$ cat config.mk
export PLATFORM = asap7
export DESIGN_NAME = execute_muldiv
export DESIGN_NICKNAME = d
export VERILOG_FILES = /design/src/rtl/execute_muldiv_pkg.sv /design/src/rtl/execute_muldiv.sv
export SDC_FILE = /design/constraint.sdc
export NUM_CORES = 1
export LEC_CHECK = 0
export BUFFER_PORTS_ARGS = -buffer_cell BUFx2_ASAP7_75t_R
export CORE_ASPECT_RATIO = 0.6
export CORE_MARGIN = 1
export CORE_UTILIZATION = 40
export CORNER = BC
export DETAILED_ROUTE_END_ITERATION = 7
export REMOVE_ABC_BUFFERS = 1
export SKIP_LAST_GASP = 1
export SLEW_MARGIN = 20
export SYNTH_ARGS = -nofsm -noshare
export SYNTH_HDL_FRONTEND = slang
export SYNTH_SLANG_ARGS = --single-unit
$ cat constraint.sdc
# times in ps, capacitances in fF
create_clock -name clk -period 1590 [get_ports clk]
set_input_delay 159 -clock clk [delete_from_list [all_inputs] [get_ports clk]]
set_output_delay 159 -clock clk [all_outputs]
set_load 0.5 [all_outputs]
$ cat src/rtl/execute_muldiv_pkg.sv
// Shared M-extension opcode constants and FSM encoding for the iterative mul/div unit.
package execute_muldiv_pkg;

    localparam logic [2:0] F3_MUL    = 3'b000;
    localparam logic [2:0] F3_MULH   = 3'b001;
    localparam logic [2:0] F3_MULHSU = 3'b010;
    localparam logic [2:0] F3_MULHU  = 3'b011;
    localparam logic [2:0] F3_DIV    = 3'b100;
    localparam logic [2:0] F3_DIVU   = 3'b101;
    localparam logic [2:0] F3_REM    = 3'b110;
    localparam logic [2:0] F3_REMU   = 3'b111;

    typedef enum logic [1:0] {
        ST_IDLE = 2'd0,
        ST_CALC = 2'd1,
        ST_DONE = 2'd2
    } state_t;

    function automatic logic rs1_signed(input logic [2:0] f3);
        return (f3 == F3_MULH) || (f3 == F3_MULHSU) || (f3 == F3_DIV) || (f3 == F3_REM);
    endfunction

    function automatic logic rs2_signed(input logic [2:0] f3);
        return (f3 == F3_MULH) || (f3 == F3_DIV) || (f3 == F3_REM);
    endfunction

endpackage

$ cat src/rtl/execute_muldiv.sv
// Radix-2 iterative RV32M/RV64M multiply/divide unit: shift-add multiply, restoring divide,
// one shared XLEN+1-bit adder, sign fix-up on the final iteration.
module execute_muldiv
    import execute_muldiv_pkg::*;
#(
    parameter int XLEN      = 32,
    parameter bit EARLY_OUT = 1'b1
) (
    input  logic            clk,
    input  logic            reset,
    input  logic            start,
    input  logic [2:0]      funct3,
    input  logic [XLEN-1:0] operand1,
    input  logic [XLEN-1:0] operand2,
    input  logic [4:0]      dest_reg_sel,
    input  logic            flush,
    output logic            busy,
    output logic            done,
    output logic [XLEN-1:0] result,
    output logic [4:0]      wb_dest_reg_sel
);

    localparam int CW = $clog2(XLEN);
    localparam logic [XLEN-1:0] MIN_NEG = {1'b1, {(XLEN-1){1'b0}}};

    state_t          r_state;
    logic [CW-1:0]   r_cnt;
    logic [XLEN-1:0] r_hi;      // product high half / partial remainder
    logic [XLEN-1:0] r_lo;      // multiplier / dividend shifting into quotient
    logic [XLEN-1:0] r_b;       // multiplicand / divisor magnitude
    logic [2:0]      r_op;
    logic            r_neg_lo;  // negate product or quotient
    logic            r_neg_hi;  // negate remainder
    logic [XLEN-1:0] r_result;
    logic [XLEN-1:0] r_prev;
    logic [4:0]      r_dest;

    logic            w_s1, w_s2, w_div0, w_ovf, w_early;
    logic [XLEN-1:0] w_mag1, w_mag2, w_early_val;
    logic [XLEN:0]   w_add_a, w_add_b, w_sum;
    logic            w_cin;
    logic [XLEN-1:0] w_hi_n, w_lo_n, w_quo, w_rem, w_final;
    logic [2*XLEN-1:0] w_prod, w_prod_s;

    // Accept-side decode straight from ID/EX inputs
    assign w_s1   = rs1_signed(funct3) & operand1[XLEN-1];
    assign w_s2   = rs2_signed(funct3) & operand2[XLEN-1];
    assign w_mag1 = w_s1 ? -operand1 : operand1;
    assign w_mag2 = w_s2 ? -operand2 : operand2;
    assign w_div0 = (operand2 == '0);
    assign w_ovf  = ((funct3 == F3_DIV) || (funct3 == F3_REM)) &&
                    (operand1 == MIN_NEG) && (&operand2);
    assign w_early = EARLY_OUT && funct3[2] && (w_div0 || w_ovf);

    always_comb begin
        w_early_val = '1;
        if (w_div0) w_early_val = funct3[1] ? operand1 : '1;
        else        w_early_val = funct3[1] ? '0 : MIN_NEG;
    end

    // Shared adder: add for multiply, subtract divisor for divide
    always_comb begin
        if (r_op[2]) begin
            w_add_a = {r_hi, r_lo[XLEN-1]};
            w_add_b = ~{1'b0, r_b};
            w_cin   = 1'b1;
        end else begin
            w_add_a = {1'b0, r_hi};
            w_add_b = r_lo[0] ? {1'b0, r_b} : '0;
            w_cin   = 1'b0;
        end
    end

    assign w_sum = w_add_a + w_add_b + {{XLEN{1'b0}}, w_cin};

    always_comb begin
        if (r_op[2]) begin
            // Negative difference means the trial subtract failed: keep the shifted remainder
            w_hi_n = w_sum[XLEN] ? w_add_a[XLEN-1:0] : w_sum[XLEN-1:0];
            w_lo_n = {r_lo[XLEN-2:0], ~w_sum[XLEN]};
        end else begin
            {w_hi_n, w_lo_n} = {w_sum, r_lo[XLEN-1:1]};
        end
    end

    assign w_prod   = {w_hi_n, w_lo_n};
    assign w_prod_s = r_neg_lo ? -w_prod : w_prod;
    assign w_quo    = r_neg_lo ? -w_lo_n : w_lo_n;
    assign w_rem    = r_neg_hi ? -w_hi_n : w_hi_n;

    always_comb begin
        case (r_op)
            F3_MUL:                        w_final = w_prod_s[XLEN-1:0];
            F3_MULH, F3_MULHSU, F3_MULHU:  w_final = w_prod_s[2*XLEN-1:XLEN];
            F3_DIV, F3_DIVU:               w_final = w_quo;
            default:                       w_final = w_rem;
        endcase
    end

    always_ff @(posedge clk or posedge reset) begin
        if (reset) begin
            r_state  <= ST_IDLE;
            r_cnt    <= '0;
            r_hi     <= '0;
            r_lo     <= '0;
            r_b      <= '0;
            r_op     <= '0;
            r_neg_lo <= 1'b0;
            r_neg_hi <= 1'b0;
            r_result <= '0;
            r_prev   <= '0;
            r_dest   <= '0;
        end else begin
            case (r_state)
                ST_IDLE: begin
                    if (start && !flush) begin
                        r_op   <= funct3;
                        r_dest <= dest_reg_sel;
                        r_cnt  <= CW'(XLEN-1);
                        r_hi   <= '0;
                        if (funct3[2]) begin
                            r_lo     <= w_mag1;
                            r_b      <= w_mag2;
                            // x/0 keeps the all-ones magnitude regardless of dividend sign
                            r_neg_lo <= (w_s1 ^ w_s2) & ~w_div0;
                            r_neg_hi <= w_s1;
                        end else begin
                            r_lo     <= w_mag2;
                            r_b      <= w_mag1;
                            r_neg_lo <= w_s1 ^ w_s2;
                            r_neg_hi <= 1'b0;
                        end
                        if (w_early) begin
                            r_prev   <= r_result;
                            r_result <= w_early_val;
                            r_state  <= ST_DONE;
                        end else begin
                            r_state  <= ST_CALC;
                        end
                    end
                end
                ST_CALC: begin
                    if (flush) begin
                        r_state <= ST_IDLE;
                    end else begin
                        r_hi  <= w_hi_n;
                        r_lo  <= w_lo_n;
                        r_cnt <= r_cnt - CW'(1);
                        if (r_cnt == '0) begin
                            r_prev   <= r_result;
                            r_result <= w_final;
                            r_state  <= ST_DONE;
                        end
                    end
                end
                ST_DONE: begin
                    r_state <= ST_IDLE;
                    // A flushed completion must leave the last architectural result visible
                    if (flush) r_result <= r_prev;
                end
                default: r_state <= ST_IDLE;
            endcase
        end
    end

    assign busy            = (r_state != ST_IDLE);
    assign done            = (r_state == ST_DONE) && !flush;
    assign result          = r_result;
    assign wb_dest_reg_sel = r_dest;

endmodule
# Word level (Yosys, flattened, before mapping)
# Index checks and enable logic that the tools add are counted.
[word_totals] register_bits=177 inputBits=76 out_inout_bits=39 word_cells=117
[classes] addsub=8 n_eq_ne=18 n_mux=45 bitwise=7 reduce_logical=28
[op_table] op="2-to-1 mux 32 bit" n=26
[op_table] op="one-hot mux 32 bit (2 select lines)" n=3
[op_table] op="one-hot mux 32 bit (3 select lines)" n=2
[op_table] op="negator 32 bit" n=4
[op_table] op="2-to-1 mux 33 bit" n=2
[op_table] op="2-to-1 mux 64 bit" n=1
[op_table] op="negator 64 bit" n=1
[op_table] op="adder 33 x 1 -> 33 bit" n=1
[op_table] op="adder 33 bit" n=1
[op_table] op="NOT 32 -> 33 bit" n=1
[op_table] op="equality test 32 bit (second input constant)" n=1
[op_table] op="logical NOT 32 bit" n=1
[op_table] op="AND reduction 32 bit" n=1
[op_table] op="equality test 3 bit (second input constant)" n=4
[op_table] op="2-to-1 mux 5 bit" n=2
[op_table] op="!= test 2 bit (second input constant)" n=5
[op_table] op="one-hot mux 5 bit (2 select lines)" n=1
[op_table] op="equality test 3 x 2 -> 1 bit (second input constant)" n=3
[op_table] op="2-to-1 mux 2 bit" n=4
[op_table] op="logical OR 1 bit" n=7
[op_table] op="equality test 3 x 1 -> 1 bit (second input constant)" n=2
[op_table] op="AND reduction 6 bit" n=1
[op_table] op="logical AND 1 bit" n=5
[op_table] op="logical NOT 5 bit" n=1
[op_table] op="other kinds (19)" n=26

# Depth between registers and ports, before layout
[logic_depth] ltp_word=12 mapped_depth=36 mapped_depth_nobuf=21

# Least setup slack after synthesis
# OpenSTA, ideal clock, no wires.
[synth_path] kind="register to register" startpoint="register r_op[2]" endpoint="register r_result[26] (netlist: result[26])" setup_ps=14.8 arrival_time_ps=820.5 required_time_ps=1575.2 setup_slack_ps=754.6 stages_incl_launch_ff=36 path_buffers=15 synth_period_minus_slack_ps=835.4 path_cell_list="DFFASRHQNx1 BUFx6f BUFx3 BUFx3 BUFx2 BUFx3 BUFx2 BUFx2 BUFx2 BUFx2 BUFx2 BUFx2 BUFx2 AND2x2 AO21x1 FAx1 INVx1 FAx1 AO21x1 AO21x1 AO31x2 OA21x2 AO21x2 AO211x2 BUFx3 AO21x1 AND5x2 AND4x1 BUFx2 AND4x2 AND3x2 BUFx6f AO21x2 XOR2x1 AO221x1 AO221x2"
[synth_between] elab_chain_cells=11 elab_cells_between_ends=27 cone_classes="add/sub: 5; eq/ne: 5; mux: 13; bitwise: 1; reduce/logical: 3"
[synth_rtl] element="start: declaration" line="execute_muldiv.sv:31" rtl="logic [2:0] r_op;"
[synth_rtl] element="start signal: assignment" line="execute_muldiv.sv:117" rtl="r_op <= funct3;"
[synth_rtl] element="2-to-1 mux 33 bit" line="execute_muldiv.sv:63" rtl="if (r_op[2]) begin"
[synth_rtl] element="adder 33 bit" line="execute_muldiv.sv:74" rtl="assign w_sum = w_add_a + w_add_b + {{XLEN{1'b0}}, w_cin};"
[synth_rtl] element="adder 33 x 1 -> 33 bit" line="execute_muldiv.sv:74"
[synth_rtl] element="2-to-1 mux 32 bit or NOT 1 bit (tied branches)" line="execute_muldiv.sv:79, execute_muldiv.sv:80"
[synth_rtl] element="2-to-1 mux 32 bit" line="execute_muldiv.sv:77" rtl="if (r_op[2]) begin"
[synth_rtl] element="negator 64 bit (tied with other cells)" line="execute_muldiv.sv:87" rtl="assign w_prod_s = r_neg_lo ? -w_prod : w_prod;"
[synth_rtl] element="2-to-1 mux 64 bit (tied with other cells)" line="execute_muldiv.sv:87"
[synth_rtl] element="one-hot mux 32 bit (3 select lines) *" line="execute_muldiv.sv:92" rtl="case (r_op)"
[synth_rtl] element="2-to-1 mux 32 bit *" line="execute_muldiv.sv:149" rtl="if (r_cnt == '0) begin"
[synth_rtl] element="2-to-1 mux 32 bit *" line="execute_muldiv.sv:143" rtl="if (flush) begin"
[synth_rtl] element="one-hot mux 32 bit (3 select lines) *" line="execute_muldiv.sv:114" rtl="case (r_state)"
[synth_rtl] element="end signal: assignment" line="execute_muldiv.sv:135" rtl="r_result <= w_early_val;"
[synth_rtl] element="end signal: assignment" line="execute_muldiv.sv:151" rtl="r_result <= w_final;"
[synth_rtl] element="end signal: assignment" line="execute_muldiv.sv:159" rtl="if (flush) r_result <= r_prev;"
[synth_rtl] element="end: declaration" line="execute_muldiv.sv:34" rtl="logic [XLEN-1:0] r_result;"
# Every way passes the cells marked *; elsewhere a longest branch is shown, timed or not. The select of a mux whose other input is x is not followed.
# A chain may end at the register's enable or synchronous reset.

# Worst setup path in the final report
# Same ends and word-level chain as after synthesis.

==> results.toml <==
[status]
status = "finished, final reports clean"

[logic_synthesis]
yosysWarnings = 1
synthTopCellsByArea = "DFFASRHQNx1 (21%), XNOR2x2 (7.3%), AO21x1 (6.7%)"
async_flop_share_pct = 100
ys.flop_type = "DFFASRHQNx1"
synth_cells = 2574
yosys.area.top_type = "DFFASRHQNx1"
syn_area_um2 = 317
synth-seq-area-share_pct = 21.2
synth-seq-cells = 177
netlist.area_leader.share_pct = 21.2
syn_avg_cell_area_um2 = 0.123
synth_cell_type_count = 54

[setup_path]
startpoint_type = "flop"
slowest_delay_ps = 63
path_cells = "BUFx6f -> INVx4 -> BUFx6f -> AND2x2 -> AO21x1 -> NAND2x1 -> AO31x2 -> AND2x2 -> AO211x2 -> AO21x1 -> AND5x2 -> AND4x1 -> AND4x2 -> AND3x2 -> AO21x2 -> XOR2x1 -> AO221x1 -> AO221x2"
crit_arrival_ps = 882
cp.required_ps = 1639
path_delay_family = "simple AND/OR/NAND/NOR gates"
path_max_fanout = 123
path_buf_inv = 3
path_depth = 18
r2r_cells = 18
crit_type = "reg -> reg"
end_kind = "flop"
cpMaxStageDelayCell = "AND4x1"

[floorplanning]
dieArea_um2 = 912
initial_core_util_pct = 40.4
die_y_um = 23.8
core_um2 = 784
rows = 80
pin_count = 115
fp.dieW_um = 38.3

[drt]
final_antenna_net_count = 0
routed.top_layer = "M6"
avgRoutedWirePerCell_um = 3.33
drc = 0
wl_m4_um = 1600
viasPerCell = 9.39
dr.pass1.iters = 6
m3_length_um = 3880
drt-initial-drc-count = 764
m2Wirelength_um = 3930
drt-total-wl_um = 9610
vias = 27100

[clock_tree]
cts_buffer_depth = 2
cts_hold_buf = 0
cts_inserted_buffers = 17
cts_resized = 0
clk_latency_ps = 69
cts_setup_buffers = 0
clk_pin_slew_worst_paths_ps = 14
cts_tree = "built"
h-tree-depth = 4
clock-sinks = 177
root_buffer = "BUFx8"

[job]
timing.max_cap.violations = 0

[pwr]
power_density_nw_per_um2 = 6120
finalPower_uw = 2010
ir_worst_vdd_v = 0.00199
p_leak_uw = 0.198

[sta]
final-hold-violation-count = 0
min_period_ps = 832
tightestPinTransition_ps = 282
fmax_mhz = 1200
setup_viol = 0
rsz0062_at_grt = "false"
skew_ps = 11.4
setup_tns_ps = 0
setup_slack_ps = 758
timing.slew.headroom_pct = 11.8
drv_slew = 0
post-route-period-util_pct = 52.3

[place]
portBuffers = 114
placed_cells = 2856
dp_hpwl_um = 7280
pre_cts_ws_ps = 813
place_area_um2 = 321
gp_congestion = 0.635

[global_routing]
grt_max_degree = 124
grt_pass1_wl_um = 13900
grt_overflow = 0
gr-usage-all-layers_pct = 12.3
grt_pass1_vias = 22600

[final_layout]
synthToLayoutAreaGrowth_pct = 3.88
n_fill_cell = 3855
multi_input_area_um2 = 223
final_area_um2 = 329
final_cells = 2888
antenna_cells = 0
seqCellArea_um2 = 67.1
finish.net_count = 2752
drive_gt1_share_pct = 37.2

[min_path]
hold_path.class = "reg -> reg"
holdPathStages = 1
through the flow:
stage          hold WS (ps)  utilization (%)
6_report               39.0             42.0
5_1_grt                39.6             42.0
4_1_cts                39.0             42.0
3_5_place_dp           38.4             41.0
3_3_place_gp           38.1             41.0
2_1_floorplan          36.9                -
metal layers:
metal  global-route usage (%)  vias up
M7                          0        -
M6                          0        0
M5                       2.13        8
M4                       5.69      195
M3                       20.3     2514
M2                       32.8    15200
M1                          -     9248
layout make-up:
type                       instances  share of cell area, %
multi-input combinational       2012                   67.9
tap                              201                   1.78
clock buffer                      24                   1.98
timing repair buffer             131                   3.05
sequential                       177                   20.4
clock inverter                     8                  0.364
inverter                         158                   2.13
tie                              177                   2.35
cell usage after synthesis, types with 4 or more instances:
master	count
AO21x1	244
AND2x2	182
DFFASRHQNx1	177
NAND2x1	172
BUFx2	171
OA21x2	167
INVx1	156
XNOR2x2	145
OA211x2	118
OR3x1	116
AND3x1	109
NOR2x1	93
OAI21x1	82
OR2x2	74
AOI21x1	68
AND4x1	55
OR4x1	50
XOR2x2	50
AO221x1	32
OAI22x1	32
BUFx3	30
AND5x1	20
AO211x2	19
NOR3x1	19
OR5x1	18
AO32x1	16
AOI22x1	15
BUFx6f	15
AOI211x1	14
AO31x2	12
AND5x2	11
AO22x1	11
MAJx2	11
OA222x2	10
OA31x2	10
AO222x2	5
AOI221x1	5
BUFx12f	5
BUFx4f	5
OA22x2	5
XNOR2x1	4
worst reg2reg max path, delay by kind of cell (launching register included):
family | cells | stage delay [ps]
AND/OR/NAND/NOR | 7 | 383
buffers and inverters | 3 | 136
flip-flops | 1 | 42
XOR/XNOR | 1 | 15
AO/OA/AOI/OAI | 7 | 236
layout by cell type, fill, tap and decap left out, types with 5 or more instances in the layout:
cell and count:
INVx1 154, NOR3x1 19, XNOR2x2 145, AO211x2 19, OR2x2 74, OR5x1 18
AO222x2 5, NAND2x1 170, AO21x1 244, AND5x1 20, BUFx16f 16, BUFx3 13
BUFx2 116, AO221x1 32, AND5x2 11, AO31x2 12, AO22x1 11, NOR2x1 93
TIEHIx1 177, OA222x2 10, AND4x1 55, AOI211x1 14, AND2x2 182, DFFASRHQNx1 177
OR3x1 116, AOI21x1 68, XOR2x2 50, OA211x2 118, OA22x2 5, OAI21x1 82
AO32x1 16, OA31x2 10, OR4x1 50, AOI221x1 5, OA21x2 167, AOI22x1 15
OAI22x1 32, MAJx2 11, AND3x1 109
kinds of logic (layout without fill, tap and decap cells):
family / Yosys count / in the layout / synth area share (%)
adders and majority gates: 13 / 13 / 0.585
AOI/OAI and AO/OA: 870 / 870 / 32.0
DFF: 177 / 177 / 21.2
xor gates and xnor gates: 200 / 200 / 10.2
other: 1 / 177 / 0.0138
buffers and inverters: 384 / 321 / 8.25
and+or+nand+nor: 929 / 929 / 27.8
path summary, 6_finish.rpt:
check	to	slack, ps	startpoint
max	result[26]	758	r_op[2]
min	r_cnt[3]	39	r_cnt[3]
max reg2reg	result[26]	758	r_op[2]
min reg2reg	r_cnt[3]	39	r_cnt[3]
max in group asynchronous	r_prev[22]	1266	reset
min in group asynchronous	r_prev[29]	102	reset
where the power goes:
part	internal (uW)	switching, uW	leakage (uW)	total, uW
Combinational	711	739	0.171	1450
Sequential	256	106	0.0206	362
Clock	120	81.9	0.00705	202
Total	1090	926	0.198	2010
sequential cells by signal, summed over array words and instances (netlist names):
signal / flops
result: 32
wb_dest_reg_sel: 5
r_prev: 32
r_neg_hi: 1
r_cnt: 5
r_lo: 32
r_neg_lo: 1
r_b: 32
r_op: 3
r_hi: 32
r_state: 2
Power figures use the tool's default switching activity.
